<file path="config.mk">
export PLATFORM = asap7
export DESIGN_NAME = tmds_channel_rx_flat
export DESIGN_NICKNAME = d
export VERILOG_FILES = /design/src/rtl/tmds_channel_rx_if.sv /design/src/rtl/tmds_channel_rx.sv /design/src/flat_wrapper.sv
export SDC_FILE = /design/constraint.sdc
export NUM_CORES = 1
export LEC_CHECK = 0
export BUFFER_PORTS_ARGS = -buffer_cell BUFx2_ASAP7_75t_R
export CAP_MARGIN = 10
export CORE_AREA = 1.2 1.2 13.5 16.7
export CORNER = BC
export CTS_CLUSTER_SIZE = 10
export DETAILED_ROUTE_END_ITERATION = 7
export DIE_AREA = 0 0 14.7 17.9
export GPL_TIMING_DRIVEN = 0
export HOLD_SLACK_MARGIN = 3.0
export MAX_ROUTING_LAYER = M5
export SLEW_MARGIN = 5
export SYNTH_ARGS = -nofsm -noshare
export SYNTH_HDL_FRONTEND = slang
export SYNTH_SLANG_ARGS = --single-unit
</file>
<file path="constraint.sdc">
# times in ps, capacitances in fF
create_clock -name sys_clock -period 360 [get_ports sys_clock]
set_input_delay 18 -clock sys_clock [delete_from_list [all_inputs] [get_ports sys_clock]]
set_output_delay 18 -clock sys_clock [all_outputs]
set_load 10 [all_outputs]
</file>
<file path="src/rtl/tmds_channel_rx_if.sv">
// Bundle between the TMDS deserializer, one receive channel and the capture logic.
// err_cnt only exists when TMDS_RX_ERRCNT_EN is defined.
interface tmds_channel_rx_if;
  logic [9:0] din;
  logic       locked;
  logic [3:0] offset;
  logic       slip;
  logic       de;
  logic [7:0] dout;
  logic [1:0] ctrl;
`ifdef TMDS_RX_ERRCNT_EN
  logic [15:0] err_cnt;

  modport master (input din, output locked, offset, slip, de, dout, ctrl, err_cnt);
  modport slave  (output din, input locked, offset, slip, de, dout, ctrl, err_cnt);
`else
  modport master (input din, output locked, offset, slip, de, dout, ctrl);
  modport slave  (output din, input locked, offset, slip, de, dout, ctrl);
`endif
endinterface

</file>
<file path="src/rtl/tmds_channel_rx.sv">
// TMDS receive channel: control-token word alignment plus 10b->8b / control decode.
// Define TMDS_RX_ERRCNT_EN to add the err_cnt lock-loss / DC-balance error counter.
module tmds_channel_rx #(
  parameter int CTRL_RUN       = 8,
  parameter int SEARCH_TIMEOUT = 1024,
  parameter int LOSS_WINDOW    = 4096
) (
  input  logic              sys_clock,
  input  logic              sys_nrst,
  tmds_channel_rx_if.master bus
);

  localparam int RUN_W  = ($clog2(CTRL_RUN) > 0)       ? $clog2(CTRL_RUN)       : 1;
  localparam int TMO_W  = ($clog2(SEARCH_TIMEOUT) > 0) ? $clog2(SEARCH_TIMEOUT) : 1;
  localparam int LOSS_W = ($clog2(LOSS_WINDOW) > 0)    ? $clog2(LOSS_WINDOW)    : 1;

  typedef enum logic {SEARCH, LOCKED} state_t;

  state_t            state;
  logic [9:0]        din_q;
  logic [9:0]        sym;
  logic [3:0]        offset_q;
  logic              locked_q;
  logic              slip_q;
  logic              de_q;
  logic [7:0]        dout_q;
  logic [1:0]        ctrl_q;
  logic [RUN_W-1:0]  run;
  logic [TMO_W-1:0]  tmo;
  logic [LOSS_W-1:0] loss;

  // Two consecutive words form a 20-bit stream slice; bit 0 of din_q is the oldest bit.
  logic [19:0] pair;
  logic [9:0]  win;
  assign pair = {bus.din, din_q};
  assign win  = 10'(pair >> offset_q);

  logic       sym_tok;
  logic [1:0] sym_code;
  logic [7:0] t;
  logic [7:0] x;
  logic [7:0] sym_data;
  logic       run_done;
  logic       tmo_done;
  logic       loss_done;

  // NOTE: every variable assigned in an always_comb gets a default first, so no path
  // leaves it unassigned and no latch is inferred.
  always_comb begin
    sym_tok  = 1'b1;
    sym_code = 2'b00;
    case (sym)
      10'b1101010100: sym_code = 2'b00;
      10'b0010101011: sym_code = 2'b01;
      10'b0101010100: sym_code = 2'b10;
      10'b1010101011: sym_code = 2'b11;
      default:        sym_tok  = 1'b0;
    endcase
  end

  // Undo the optional inversion, then the XOR/XNOR transition chain.
  assign t        = sym[9] ? ~sym[7:0] : sym[7:0];
  assign x        = t ^ {t[6:0], 1'b0};
  assign sym_data = sym[8] ? {x[7:1], t[0]} : {~x[7:1], t[0]};

  assign run_done  = sym_tok && (run == RUN_W'(CTRL_RUN - 1));
  assign tmo_done  = (tmo == TMO_W'(SEARCH_TIMEOUT - 1));
  assign loss_done = (state == LOCKED) && !sym_tok && (loss == LOSS_W'(LOSS_WINDOW - 1));

  // NOTE: sequential state uses non-blocking assignments only, so every register in
  // this block samples the pre-edge value of every other one.
  always_ff @(posedge sys_clock or negedge sys_nrst) begin
    if (!sys_nrst) begin
      state    <= SEARCH;
      din_q    <= '0;
      sym      <= '0;
      offset_q <= '0;
      locked_q <= 1'b0;
      slip_q   <= 1'b0;
      de_q     <= 1'b0;
      dout_q   <= '0;
      ctrl_q   <= '0;
      run      <= '0;
      tmo      <= '0;
      loss     <= '0;
    end else begin
      din_q  <= bus.din;
      sym    <= win;
      slip_q <= 1'b0;

      if (sym_tok) begin
        de_q   <= 1'b0;
        dout_q <= '0;
        ctrl_q <= sym_code;
      end else begin
        de_q   <= 1'b1;
        dout_q <= sym_data;
      end

      case (state)
        SEARCH: begin
          if (run_done) begin
            state    <= LOCKED;
            locked_q <= 1'b1;
            run      <= '0;
            tmo      <= '0;
            loss     <= '0;
          end else if (tmo_done) begin
            offset_q <= (offset_q == 4'd9) ? 4'd0 : offset_q + 4'd1;
            slip_q   <= 1'b1;
            run      <= '0;
            tmo      <= '0;
          end else begin
            run <= sym_tok ? run + RUN_W'(1) : '0;
            tmo <= tmo + TMO_W'(1);
          end
        end
        LOCKED: begin
          if (sym_tok) begin
            loss <= '0;
          end else if (loss_done) begin
            // Drop back to hunting but retry the offset that just worked first.
            state    <= SEARCH;
            locked_q <= 1'b0;
            run      <= '0;
            tmo      <= '0;
            loss     <= '0;
          end else begin
            loss <= loss + LOSS_W'(1);
          end
        end
        default: state <= SEARCH;
      endcase
    end
  end

  assign bus.locked = locked_q;
  assign bus.offset = offset_q;
  assign bus.slip   = slip_q;
  assign bus.de     = de_q;
  assign bus.dout   = dout_q;
  assign bus.ctrl   = ctrl_q;

`ifdef TMDS_RX_ERRCNT_EN
  logic [15:0] err_cnt;
  logic        bad_dc;
  logic [1:0]  err_inc;
  logic [16:0] err_sum;

  assign bad_dc  = (state == LOCKED) && !sym_tok &&
                   (($countones(sym) < 4) || ($countones(sym) > 6));
  assign err_inc = {1'b0, bad_dc} + {1'b0, loss_done};
  assign err_sum = {1'b0, err_cnt} + {15'd0, err_inc};

  always_ff @(posedge sys_clock or negedge sys_nrst) begin
    if (!sys_nrst) begin
      err_cnt <= '0;
    end else begin
      err_cnt <= err_sum[16] ? 16'hFFFF : err_sum[15:0];
    end
  end

  assign bus.err_cnt = err_cnt;
`endif

endmodule

</file>
<file path="src/flat_wrapper.sv">
// flat-port wrapper written by rule: the top's interface ports become plain ports
module tmds_channel_rx_flat 
#(
  parameter int CTRL_RUN       = 8,
  parameter int SEARCH_TIMEOUT = 1024,
  parameter int LOSS_WINDOW    = 4096
)
  (sys_clock, sys_nrst, bus_din, bus_locked, bus_offset, bus_slip, bus_de, bus_dout, bus_ctrl);
  tmds_channel_rx_if bus_i ();
  input  logic sys_clock;
  input  logic sys_nrst;
  input wire logic [$bits(bus_i.din)-1:0] bus_din;
  output wire logic [$bits(bus_i.locked)-1:0] bus_locked;
  output wire logic [$bits(bus_i.offset)-1:0] bus_offset;
  output wire logic [$bits(bus_i.slip)-1:0] bus_slip;
  output wire logic [$bits(bus_i.de)-1:0] bus_de;
  output wire logic [$bits(bus_i.dout)-1:0] bus_dout;
  output wire logic [$bits(bus_i.ctrl)-1:0] bus_ctrl;
  assign bus_i.din = bus_din;
  assign bus_locked = bus_i.locked;
  assign bus_offset = bus_i.offset;
  assign bus_slip = bus_i.slip;
  assign bus_de = bus_i.de;
  assign bus_dout = bus_i.dout;
  assign bus_ctrl = bus_i.ctrl;
  tmds_channel_rx #(.CTRL_RUN(CTRL_RUN), .SEARCH_TIMEOUT(SEARCH_TIMEOUT), .LOSS_WINDOW(LOSS_WINDOW)) u_core (.sys_clock(sys_clock), .sys_nrst(sys_nrst), .bus(bus_i));
endmodule
</file>
==> Yosys cells after proc, flatten, opt, wreduce, memory -nomap -nowiden <==
Index checks and enable logic that the tools add are counted.
{ "totals": {"ff_bits": 63, "word_cells": 74} }
{ "op_classes": {"addsub": 4, "eq_ne": 11, "shifts": 1, "muxes": 33, "n_bitwise": 5, "reduce_logical": 8} }
{ "ops": {"columns": ["op", "count"], "rows": [
  ["10-bit 2-to-1 mux", 4],
  ["12-bit 2-to-1 mux", 3],
  ["10-bit == test, second input constant", 3],
  ["8-bit 2-to-1 mux", 3],
  ["12-bit case mux with 2 select lines", 1],
  ["10-bit case mux with 2 select lines", 1],
  ["20-bit by 4-bit >> shifter with 10-bit output", 1],
  ["3-bit 2-to-1 mux", 5],
  ["12-bit by 1-bit adder with 12-bit output, second input constant", 1],
  ["12-bit == test, second input constant", 1],
  ["1-bit 2-to-1 mux", 11],
  ["10-bit by 1-bit adder with 10-bit output, second input constant", 1],
  ["10-bit by 8-bit == test with 1-bit output, second input constant", 1],
  ["10-bit by 9-bit == test with 1-bit output, second input constant", 1],
  ["8-bit NOT", 1],
  ["8-bit bitwise XOR", 1],
  ["7-bit NOT", 1],
  ["2-bit case mux with 3 select lines", 1],
  ["3-bit case mux with 2 select lines", 1],
  ["3-bit AND reduction", 2],
  ["4-bit by 1-bit adder with 4-bit output, second input constant", 1],
  ["4-bit == test, second input constant", 1],
  ["4-bit 2-to-1 mux", 1],
  ["2-bit inequality test, second input constant", 2],
  ["9 further kinds", 13]
]} }

==> Logic depth before layout (Yosys ltp) <==
Gate-level depths: netlist (run 1).
{ "depth": {"ltp_word": 9, "ltp_mapped": 9, "depth_no_buf": 7} }

==> Least setup slack after synthesis (run 1) <==
No wires, ideal clock.
{ "synth_path": {"path_type": "register to register", "startpoint": "register u_core.tmo[1]", "endpoint": "register u_core.offset_q[2], in the netlist u_core.bus.offset[2]", "setup_time_ps": 15.3, "t_arrival_ps": 230.6, "t_required_ps": 344.7, "slack_ps": 114.1, "stages_incl_launch_ff": 7, "n_path_buf": 0, "path_cell_list": "DFFASRHQNx1 -> OR4x2 -> OR5x1 -> OR3x2 -> OR3x2 -> NOR2x1 -> XNOR2x1"} }
{ "synth_via": {"elab_chain_cells": 2} }
{ "synth_lines": {"columns": ["element", "line", "text"], "rows": [
  ["start, declared", "tmds_channel_rx.sv:29", "logic [TMO_W-1:0] tmo;"],
  ["start signal, assigned", "tmds_channel_rx.sv:115", "tmo <= tmo + TMO_W'(1);"],
  ["10-bit == test", "tmds_channel_rx.sv:67", "assign tmo_done = (tmo == TMO_W'(SEARCH_TIMEOUT - 1));"],
  ["3-bit AND reduction (no source line)", null, null],
  ["end signal, assigned", "tmds_channel_rx.sv:109", "offset_q <= (offset_q == 4'd9) ? 4'd0 : offset_q + 4'd1;"],
  ["end, declared", "tmds_channel_rx.sv:22", "logic [3:0] offset_q;"]
]} }
No other way between the ends.
A chain may end at the register's enable or synchronous reset.

==> Final worst setup path (run 1) <==
{ "layout_path": {"startpoint": "register u_core.sym[0]", "endpoint": "register u_core.tmo[7]"} }
{ "layout_via": {"elab_chain_cells": 8, "word_cells_on_any_way": 15, "classes_between": "6 x eq/ne; 3 x mux; 6 x reduce/logical"} }
{ "layout_lines": {"columns": ["element", "line", "text"], "rows": [
  ["start, declared", "tmds_channel_rx.sv:21", "logic [9:0] sym;"],
  ["start signal, assigned", "tmds_channel_rx.sv:88", "sym <= win;"],
  ["10-bit == test (tied with other cells)", "tmds_channel_rx.sv:52", "case (sym)"],
  ["4-bit OR reduction (no source line) *", null, null],
  ["1-bit 2-to-1 mux *", "tmds_channel_rx.sv:52", null],
  ["1-bit logical NOT", "tmds_channel_rx.sv:68", "assign loss_done = (state == LOCKED) && !sym_tok && (loss == LOSS_W'(LOSS_WINDOW - 1));"],
  ["1-bit logical AND (2 in series)", "tmds_channel_rx.sv:68", null],
  ["2-bit inequality test (no source line)", null, null],
  ["2-bit AND reduction (no source line)", null, null]
]} }
Mark *: on every way between the ends. The rest lies on a longest branch, timed or not.

==> results_dict.tcl, run 1 <==
set metrics [dict create \
    start_util 0.297 \
    min_period_over_period 0.728 \
    critPathMaxStageDelay_ps 54 \
    cts.clk_slew.worst_paths_ps 15 \
    syn_inst 392 \
    clockRootBuffer "BUFx4" \
    maxCapViolCount 0 \
    drc_errors 0 \
    grt_max_degree 64 \
    cp_top_family "compound AO/OA/AOI/OAI gates" \
    nets 535 \
    dpl_cell_area_um2 63.0 \
    clk_latency_ps 47 \
    setup.worst_path.start_class "register" \
    utilization 0.362 \
    die_area_um2 263 \
    rows 56 \
    synth.most_common_cell "DFFASRHQNx1" \
    yosys_warnings 1 \
    cts_resized 0 \
    hpwl_um 788 \
    wl_per_cell_um 1.61 \
    path_max_fanout 10 \
    seq_area_frac_synth 0.434 \
    slew_headroom 0.343 \
    yosysUniqueCellTypes 39 \
    syn_area_per_cell_um2 0.140 \
    overflow 0 \
    drive_gt1_frac 0.364 \
    min_path_type "input pin to register" \
    critical_path.cell_chain "AND2x2 > AND5x1 > AO22x2 > INVx1 > AO21x1 > BUFx3 > AO21x1 > NAND2x1" \
    rsz0062_at_grt "false" \
    yosysTopAreaCell "DFFASRHQNx1" \
    whs_ps 8.04 \
    io-pin-count 29 \
    final.setup.tns_ps 0 \
    num-fill-cells 928 \
    power_density_mw_per_mm2 7570 \
    setup_viol 0 \
    wirelength_um 1030 \
    critPathRequiredTime_ps 393 \
    first_global_vias 3773 \
    synth_area_leaders "DFFASRHQNx1 (43%), OA211x2 (5.3%), AOI21x1 (5.1%), NAND2x1 (4.8%), AND2x2 (4.6%)" \
    synthTopCellsByCount "DFFASRHQNx1 (63), INVx1 (49), NAND2x1 (30)" \
    vdd_drop_max_mv 1.95 \
    timing.critical_path.buf_inv 2 \
    cts.sinks 63 \
    firstDrtPassIters 4 \
    drt-initial-drc-count 67 \
    ys_ff_latch 63 \
    io_buffers 28 \
    cts_buffers 9 \
    grt_usage 0.0665 \
    power_leakage_nw 34.5 \
    vias 3833 \
    async_flop_share 1.00 \
    timing_worst_setup_path_type "register to register" \
    diodes 0 \
    fin_crit_ps 262 \
    cts-htree-levels 3 \
    hold_viol_final 0 \
    finalClockSkew_ps 3.03 \
    die_w_um 14.7 \
    gp_congestion 0.564 \
    cpMostUsedCell "AO21x1" \
    syn2layout_area_growth_pct 21.9 \
    crit_slowest_cell "DFFASRHQNx1" \
    coreArea_um2 185 \
    m3_length_um 547 \
    drv_slew 0 \
    tritoncts "done" \
    m2_length_um 387 \
    ant_nets 0 \
    die_h_um 17.9 \
    synth.cell_area_um2 55.0 \
    route.m4.wl_um 73 \
    via_per_inst 6.00 \
    worstMarginPinSlew_ps 210 \
    synth_flop_cell "DFFASRHQNx1" \
    finalNonFillerCells 639 \
    yosys.area.top_type_share 0.434 \
    fin_area_um2 67.0 \
    status "finished, final reports clean" \
    critPathCaptureType "register" \
    fmax_ghz 3.81 \
    grt_pass1_wl_um 1750 \
    arrival_ps 295 \
    dp_cells 594 \
    cts_buffer_depth 2 \
]
what timing repair did:
| item | 4_1_cts | 5_1_grt |
|---|---|---|
| hold buffers | 30 | 0 |
| hold endpoints to repair | 10 | 0 |
| setup buffers | 0 | 0 |
kinds of logic (layout without fill, tap and decap cells):
logic type                Yosys count  count (layout)  share of synthesized area
buffers and inverters              70             143                     0.0689
AOI/OAI and AO/OA                 115             115                      0.236
DFF                                63              63                      0.434
other                               1              63                   0.000795
and+or+nand+nor                   129             129                      0.219
xor gates and xnor gates           14              14                     0.0411
routing by layer:
layer | GRT usage | part of all wire | vias to the layer above
M1 | - | - | 1531
M2 | 0.103 | 0.38 | 2151
M3 | 0.109 | 0.53 | 126
M4 | 0.0207 | 0.071 | 25
M5 | 0.0144 | 0.021 | 0
M6 | - | 0 | 0
M7 | - | 0 | -
layout make-up:
type / instances / area [µm²] / area share
well taps: 112 / 3.27 / 0.0487
clock buffers: 13 / 1.68 / 0.0250
inverters: 49 / 2.14 / 0.0320
tie cells: 63 / 2.76 / 0.0411
clock inverters: 2 / 0.146 / 0.00217
repair buffers: 58 / 4.23 / 0.0631
multi-input cells: 258 / 27.3 / 0.407
plain buffers: 21 / 1.65 / 0.0246
flip-flops and latches: 63 / 23.9 / 0.356
report_power, final:
part	leakage [nW]	internal (mW)	total [mW]	switching, mW
clock	1.47	0.118	0.213	0.0946
combinational	26.0	0.0411	0.0967	0.0556
sequential	6.96	0.192	0.198	0.00616
total	34.5	0.351	0.507	0.156
cells in the final DEF (no fill, tap or decap), types with 2 or more instances in the layout:
master / count
XNOR2x2: 12
OR3x4: 2
AOI21x1: 24
OR3x1: 13
AO21x1: 27
OAI21x1: 11
NOR3x1: 3
DFFASRHQNx1: 63
AND3x1: 8
OA21x2: 13
BUFx3: 3
NAND2x1: 30
OR2x2: 7
OA211x2: 25
AOI211x1: 4
INVx1: 49
TIEHIx1: 63
BUFx8: 3
OR4x1: 6
AND4x2: 2
OR4x2: 2
AND4x1: 3
AND5x1: 3
INVx3: 2
NOR2x1: 16
BUFx2: 75
BUFx4: 9
OAI22x1: 4
AND2x2: 29
OR5x1: 2
OR3x2: 2
worst reg2reg max path, stage delays in order, from the launching register on:
cell and delay, ps:
DFFASRHQNx1 54, AND2x2 21, AND5x1 36, AO22x2 26, INVx1 25, AO21x1 31
BUFx3 26, AO21x1 22, NAND2x1 8
stage by stage:
step                worst slack [ps]  power, mW
floorplan                        114      0.272
global placement                 103      0.292
detailed placement               101      0.293
CTS                             98.5      0.512
global route                    90.6      0.526
finish                          97.8      0.507
state kept, by name, indices dropped and copies added, names as in the netlist:
name / count
u_core.bus.dout: 8
u_core.din_q: 10
u_core.bus.de: 1
u_core.loss: 12
u_core.state: 1
u_core.bus.slip: 1
u_core.tmo: 10
u_core.run: 3
u_core.bus.ctrl: 2
u_core.bus.locked: 1
u_core.bus.offset: 4
u_core.sym: 10
worst paths after layout:
kind,to,slack [ps],cells after the start,startpoint
worst max-delay path,u_core.tmo[7],98,8,u_core.sym[0]
worst min-delay path,u_core.din_q[8],8,4,bus_din[8]
worst max register to register,u_core.tmo[7],98,8,u_core.sym[0]
worst min register to register,u_core.bus.ctrl[0],39,1,u_core.bus.ctrl[0]
max in group asynchronous,u_core.bus.dout[3],306,1,sys_nrst
min in group asynchronous,u_core.bus.slip,12,1,sys_nrst
Note: power is estimated with default switching activity, not from simulation.
==> run 2: changes to the inputs <==
- clock period: 360 -> 220 ps (I/O delays scaled with it)
==> results_dict.tcl, run 2 (synthesized netlist as in run 1, its figures left out) <==
set metrics [dict create \
    coreArea_um2 185 \
    setup.worst_path.start_class "register" \
    drive_gt1_frac 0.419 \
    critPathMaxStageDelay_ps 46 \
    rows 56 \
    firstDrtPassIters 4 \
    hold_viol_final 0 \
    overflow 0 \
    cpMostUsedCell "OR3x2" \
    critical_path.cell_chain "OR4x2 > OR5x1 > OR3x2 > OR3x2 > NOR2x1 > XNOR2x1" \
    cts_buffer_depth 2 \
    grt_max_degree 64 \
    status "finished, final reports clean" \
    critPathCaptureType "register" \
    final.setup.tns_ps 0 \
    first_global_vias 3915 \
    path_max_fanout 4 \
    final_cell_mix "BUFx2 (80), DFFASRHQNx1 (63), TIEHIx1 (63), INVx1 (47), BUFx3 (33)" \
    arrival_ps 249 \
    final_common_cell "BUFx2" \
    clk_latency_ps 48 \
    ff_latch_area_um2 23.9 \
    setup_viol 0 \
    worstMarginPinSlew_ps 204 \
    nets 572 \
    via_per_inst 5.89 \
    die_h_um 17.9 \
    grtUsagem3 0.115 \
    die_w_um 14.7 \
    slew_headroom 0.362 \
    grt_usage 0.0687 \
    diodes 0 \
    cts.clk_slew.worst_paths_ps 18 \
    grt.m4_usage 0.0198 \
    drv_slew 0 \
    io-pin-count 29 \
    rsz0062_at_grt "true" \
    largest_reg_flops 12 \
    drc_errors 0 \
    min_path_type "input pin to async pin" \
    die_area_um2 263 \
    io_buffers 28 \
    tritoncts "done" \
    cts_buffers 9 \
    syn2layout_area_growth_pct 28.9 \
    clockRootBuffer "BUFx4" \
    use_m2 0.107 \
    finalClockSkew_ps 3.52 \
    cp_top_family "simple AND/OR/NAND/NOR gates" \
    utilization 0.383 \
    fmax_ghz 4.61 \
    grt_busiest_layer "M3" \
    fin_crit_ps 217 \
    wirelength_um 1080 \
    min_period_over_period 0.986 \
    critPathRequiredTime_ps 252 \
    whs_ps 4.02 \
    timing_worst_setup_path_type "register to register" \
    multiInputGateArea_um2 27.9 \
    gp_congestion 0.564 \
    top_register "u_core.loss" \
    power_leakage_nw 39.6 \
    vdd_drop_max_mv 2.94 \
    ant_nets 0 \
    crit_slowest_cell "DFFASRHQNx1" \
    num-fill-cells 924 \
    hpwl_um 773 \
    vias 3987 \
    grt_pass1_wl_um 1820 \
    maxCapViolCount 0 \
    start_util 0.297 \
    timing.critical_path.buf_inv 0 \
    cts.sinks 63 \
    wl_per_cell_um 1.59 \
    power_density_mw_per_mm2 11700 \
    cts-htree-levels 3 \
    drt-initial-drc-count 86 \
]
## run 2: changes by cell type in the layout (fill, tap and decap cells not counted), sizes merged
cell,previous run,this run
INV,51,53
BUF,92,128
## run 2: through the flow
step	area, µm²	instances	worst slack, ps	power [mW]
3_3_place_gp	63.4	594	-29.2	0.479
5_1_grt	70.9	677	-1.35	0.861
4_1_cts	69.9	668	-2.29	0.838
2_1_floorplan	58.1	454	-19.7	0.446
6_report	70.9	677	3.14	0.832
3_5_place_dp	63.4	594	-31.3	0.479
## run 2: final cells by class
class                      count  share of cell area
multi-input combinational    258               0.393
sequential                    63               0.337
timing repair buffer          96               0.104
tap                          112              0.0460
tie                           63              0.0388
inverter                      49              0.0308
buffer                        20              0.0253
clock buffer                  12              0.0206
clock inverter                 4             0.00452
## run 2: routing by layer
metal,wire length [µm],share of wire,up-vias
M2,391,0.36,2234
M6,0,0,0
M4,77,0.072,23
M1,-,-,1605
M7,0,0,-
M3,588,0.55,125
M5,19,0.018,0
## run 2: report_power, final
group          leakage, nW  switching, mW  internal, mW
sequential            6.96        0.00960         0.313
clock                 1.41          0.169         0.174
combinational         31.2         0.0934        0.0727
## run 2: worst paths after layout
path / startpoint / to / slack, ps / cells past startpoint
worst max-delay path: u_core.tmo[3] / u_core.bus.offset[2] / 3 / 6
worst min-delay path: sys_nrst / u_core.bus.offset[0] / 4 / 1
worst max register to register: u_core.tmo[3] / u_core.bus.offset[2] / 3 / 6
worst min register to register: u_core.bus.ctrl[0] / u_core.bus.ctrl[0] / 39 / 1
max in group asynchronous: sys_nrst / u_core.bus.dout[3] / 177 / 1
min in group sys_clock: bus_din[8] / u_core.din_q[8] / 12 / 5
## run 2: timing repair
action | 4_1_cts | 5_1_grt
setup buffers | 18 | 10
gates resized for setup | 4 | 5
hold endpoints to repair | 11 | 0
endpoints found under the setup margin | 29 | 22
pin swaps | 8 | 13
hold buffers | 40 | 0
==> run 3: changes to the inputs <==
- ABC_AREA: default -> 1
- CORE_AREA: 1.2 1.2 13.5 16.7 -> 1.2 1.2 14.5 18
- DIE_AREA: 0 0 14.7 17.9 -> 0 0 15.7 19.2
==> results_dict.tcl, run 3 <==
set metrics [dict create \
    status "finished with violations" \
    violations "negative hold slack" \
    arrival_ps 247 \
    path_max_fanout 10 \
    power_density_mw_per_mm2 13200 \
    final_cell_mix "NAND2x1 (87), BUFx2 (79), DFFASRHQNx1 (63), TIEHIx1 (63), INVx1 (62)" \
    power_frac_clock 0.318 \
    vias 4209 \
    io-pin-count 29 \
    async_flop_share 1.00 \
    grt_max_degree 64 \
    synth_flop_cell "DFFASRHQNx1" \
    clockRootBuffer "BUFx4" \
    final_common_cell "NAND2x1" \
    yosysUniqueCellTypes 31 \
    grt_pass1_wl_um 1890 \
    p_int_mw 0.676 \
    seqPwrFrac 0.375 \
    min_period_over_period 0.974 \
    synth_comb_area_leader "simple AND/OR/NAND/NOR gates" \
    vdd_drop_max_mv 3.26 \
    synth_xor_area_frac 0.0742 \
    p_sw_mw 0.364 \
    whs_ps -6.35 \
    final.setup.tns_ps 0 \
    drive_gt1_frac 0.296 \
    via_per_inst 5.51 \
    gp_congestion 0.565 \
    largest_reg_flops 12 \
    power_leakage_nw 42.5 \
    comb_power_share 0.307 \
    yosys_warnings 1 \
    wirelength_um 1120 \
    finalClockSkew_ps 3.23 \
    die_h_um 19.2 \
    synthAdderAreaFrac 0 \
    hpwl_um 847 \
    wl_per_cell_um 1.47 \
    cts.sinks 63 \
    cts.clk_slew.worst_paths_ps 17 \
    seq_area_frac_synth 0.368 \
    swShare 0.350 \
    critPathCaptureType "register" \
    cts_buffers 9 \
    cts-htree-levels 3 \
    synth_area_leaders "DFFASRHQNx1 (37%), NAND2x1 (12%), NOR2x1 (7.4%), OAI21x1 (6.7%), XOR2x2 (6.4%)" \
    setup_viol 0 \
    grt_usage 0.0622 \
    slew_headroom 0.241 \
    setup.worst_path.start_class "register" \
    min_path_type "input pin to async pin" \
    first_global_vias 4114 \
    critPathRequiredTime_ps 253 \
    synth_compound_area_frac 0.162 \
    synth.cell_area_um2 64.8 \
    die_area_um2 301 \
    syn_inst 484 \
    syn2layout_area_growth_pct 21.8 \
    fin_crit_ps 214 \
    start_util 0.298 \
    yosys.area_share.simple 0.318 \
    clk_latency_ps 47 \
    io_buffers 28 \
    hold_viol_final 2 \
    rows 61 \
    cts_buffer_depth 2 \
    ant_nets 0 \
    num-fill-cells 1073 \
    power.total_mw 1.04 \
    rsz0062_at_grt "false" \
    synthTopCellsByCount "NAND2x1 (88), DFFASRHQNx1 (63), INVx1 (62)" \
    syn_area_per_cell_um2 0.134 \
    top_register "u_core.loss" \
    yosys.area.top_type_share 0.368 \
    ys_ff_latch 63 \
    nets 649 \
    yosysTopAreaCell "DFFASRHQNx1" \
    synth.most_common_cell "NAND2x1" \
    diodes 0 \
    coreArea_um2 218 \
    worstMarginPinSlew_ps 243 \
    drv_slew 0 \
    timing_worst_setup_path_type "register to register" \
    fmax_ghz 4.67 \
    firstDrtPassIters 4 \
    overflow 0 \
    maxCapViolCount 0 \
    drt-initial-drc-count 43 \
    tritoncts "done" \
    die_w_um 15.7 \
    drc_errors 0 \
]
[run 3: changes by cell type in the layout (fill, tap and decap cells not counted), sizes merged, moves of 17 or more]
cell and change:
XOR2 +25, OA211 -25, NAND3 +18, BUF -17
NAND2 +62, INV +17, OAI21 +26, NOR2 +45
[run 3: layer usage]
layer / vias up / GRT usage / wire (µm)
M6: 0 / - / 0
M5: 0 / 0.0118 / 18
M1: 1748 / - / -
M4: 22 / 0.0154 / 64
M7: - / - / 0
M2: 2327 / 0.103 / 446
M3: 112 / 0.101 / 590
[run 3: critical path, stage by stage, from the launching register on]
cell,delay (ps)
DFFASRHQNx1,52
NOR2x2,17
NAND2x2,17
NOR2x2,15
NAND3x2,17
NOR2x2,13
AOI21x1,21
BUFx6f,23
NAND2x1,9
NAND2x1,8
[run 3: logic make-up after synthesis]
family / count (synthesis)
buffers and inverters: 86
other: 1
and+or+nand+nor: 208
DFF: 63
xor gates and xnor gates: 30
AOI/OAI and AO/OA: 96
[run 3: through the flow]
stage	setup WS (ps)	area (µm²)	cells	utilization
after floorplan	18.5	67.5	546	-
after detailed placement	3.45	73.1	696	0.336
final	5.80	79.0	764	0.362
after global placement	5.57	73.1	696	0.336
after CTS	1.67	77.9	753	0.357
after global routing	0.0530	79.0	764	0.362
[run 3: area by class of cell]
| cell class | count | area (µm²) | area share |
|---|---|---|---|
| Multi-Input combinational cell | 335 | 36.2 | 0.458 |
| Sequential cell | 63 | 23.9 | 0.302 |
| Timing Repair Buffer | 79 | 5.92 | 0.0749 |
| Tap cell | 122 | 3.56 | 0.0450 |
| Inverter | 68 | 3.08 | 0.0390 |
| Tie cell | 63 | 2.76 | 0.0349 |
| Buffer | 18 | 1.92 | 0.0244 |
| Clock buffer | 14 | 1.55 | 0.0196 |
| Clock inverter | 2 | 0.160 | 0.00203 |
[run 3: power by group through the flow]
stage                     Sequential (mW)  Clock, mW  Combinational, mW
after floorplan                     0.396          0              0.260
after global placement              0.399          0              0.295
after detailed placement            0.400          0              0.298
after CTS                           0.392      0.338              0.315
after global routing                0.393      0.353              0.334
final                               0.391      0.331              0.319
[run 3: path summary, 6_finish.rpt]
path                               startpoint                 end  slack, ps  cells past startpoint
max reg2reg                    u_core.loss[1]       u_core.tmo[5]          6                      9
max                            u_core.loss[1]       u_core.tmo[5]          6                      9
min in group sys_clock             bus_din[1]     u_core.din_q[1]         11                      5
max in group asynchronous            sys_nrst       u_core.sym[8]        168                      1
min                                  sys_nrst      u_core.loss[4]         -6                      1
min reg2reg                u_core.bus.ctrl[1]  u_core.bus.ctrl[1]         38                      1
[run 3: what timing repair did]
item | CTS | global route
setup buffers | 1 | 10
hold endpoints to repair | 10 | 0
gates resized for setup | 0 | 4
cloned | 0 | 1
hold buffers | 40 | 0
pin swaps | 0 | 2
setup endpoints to repair | 8 | 24
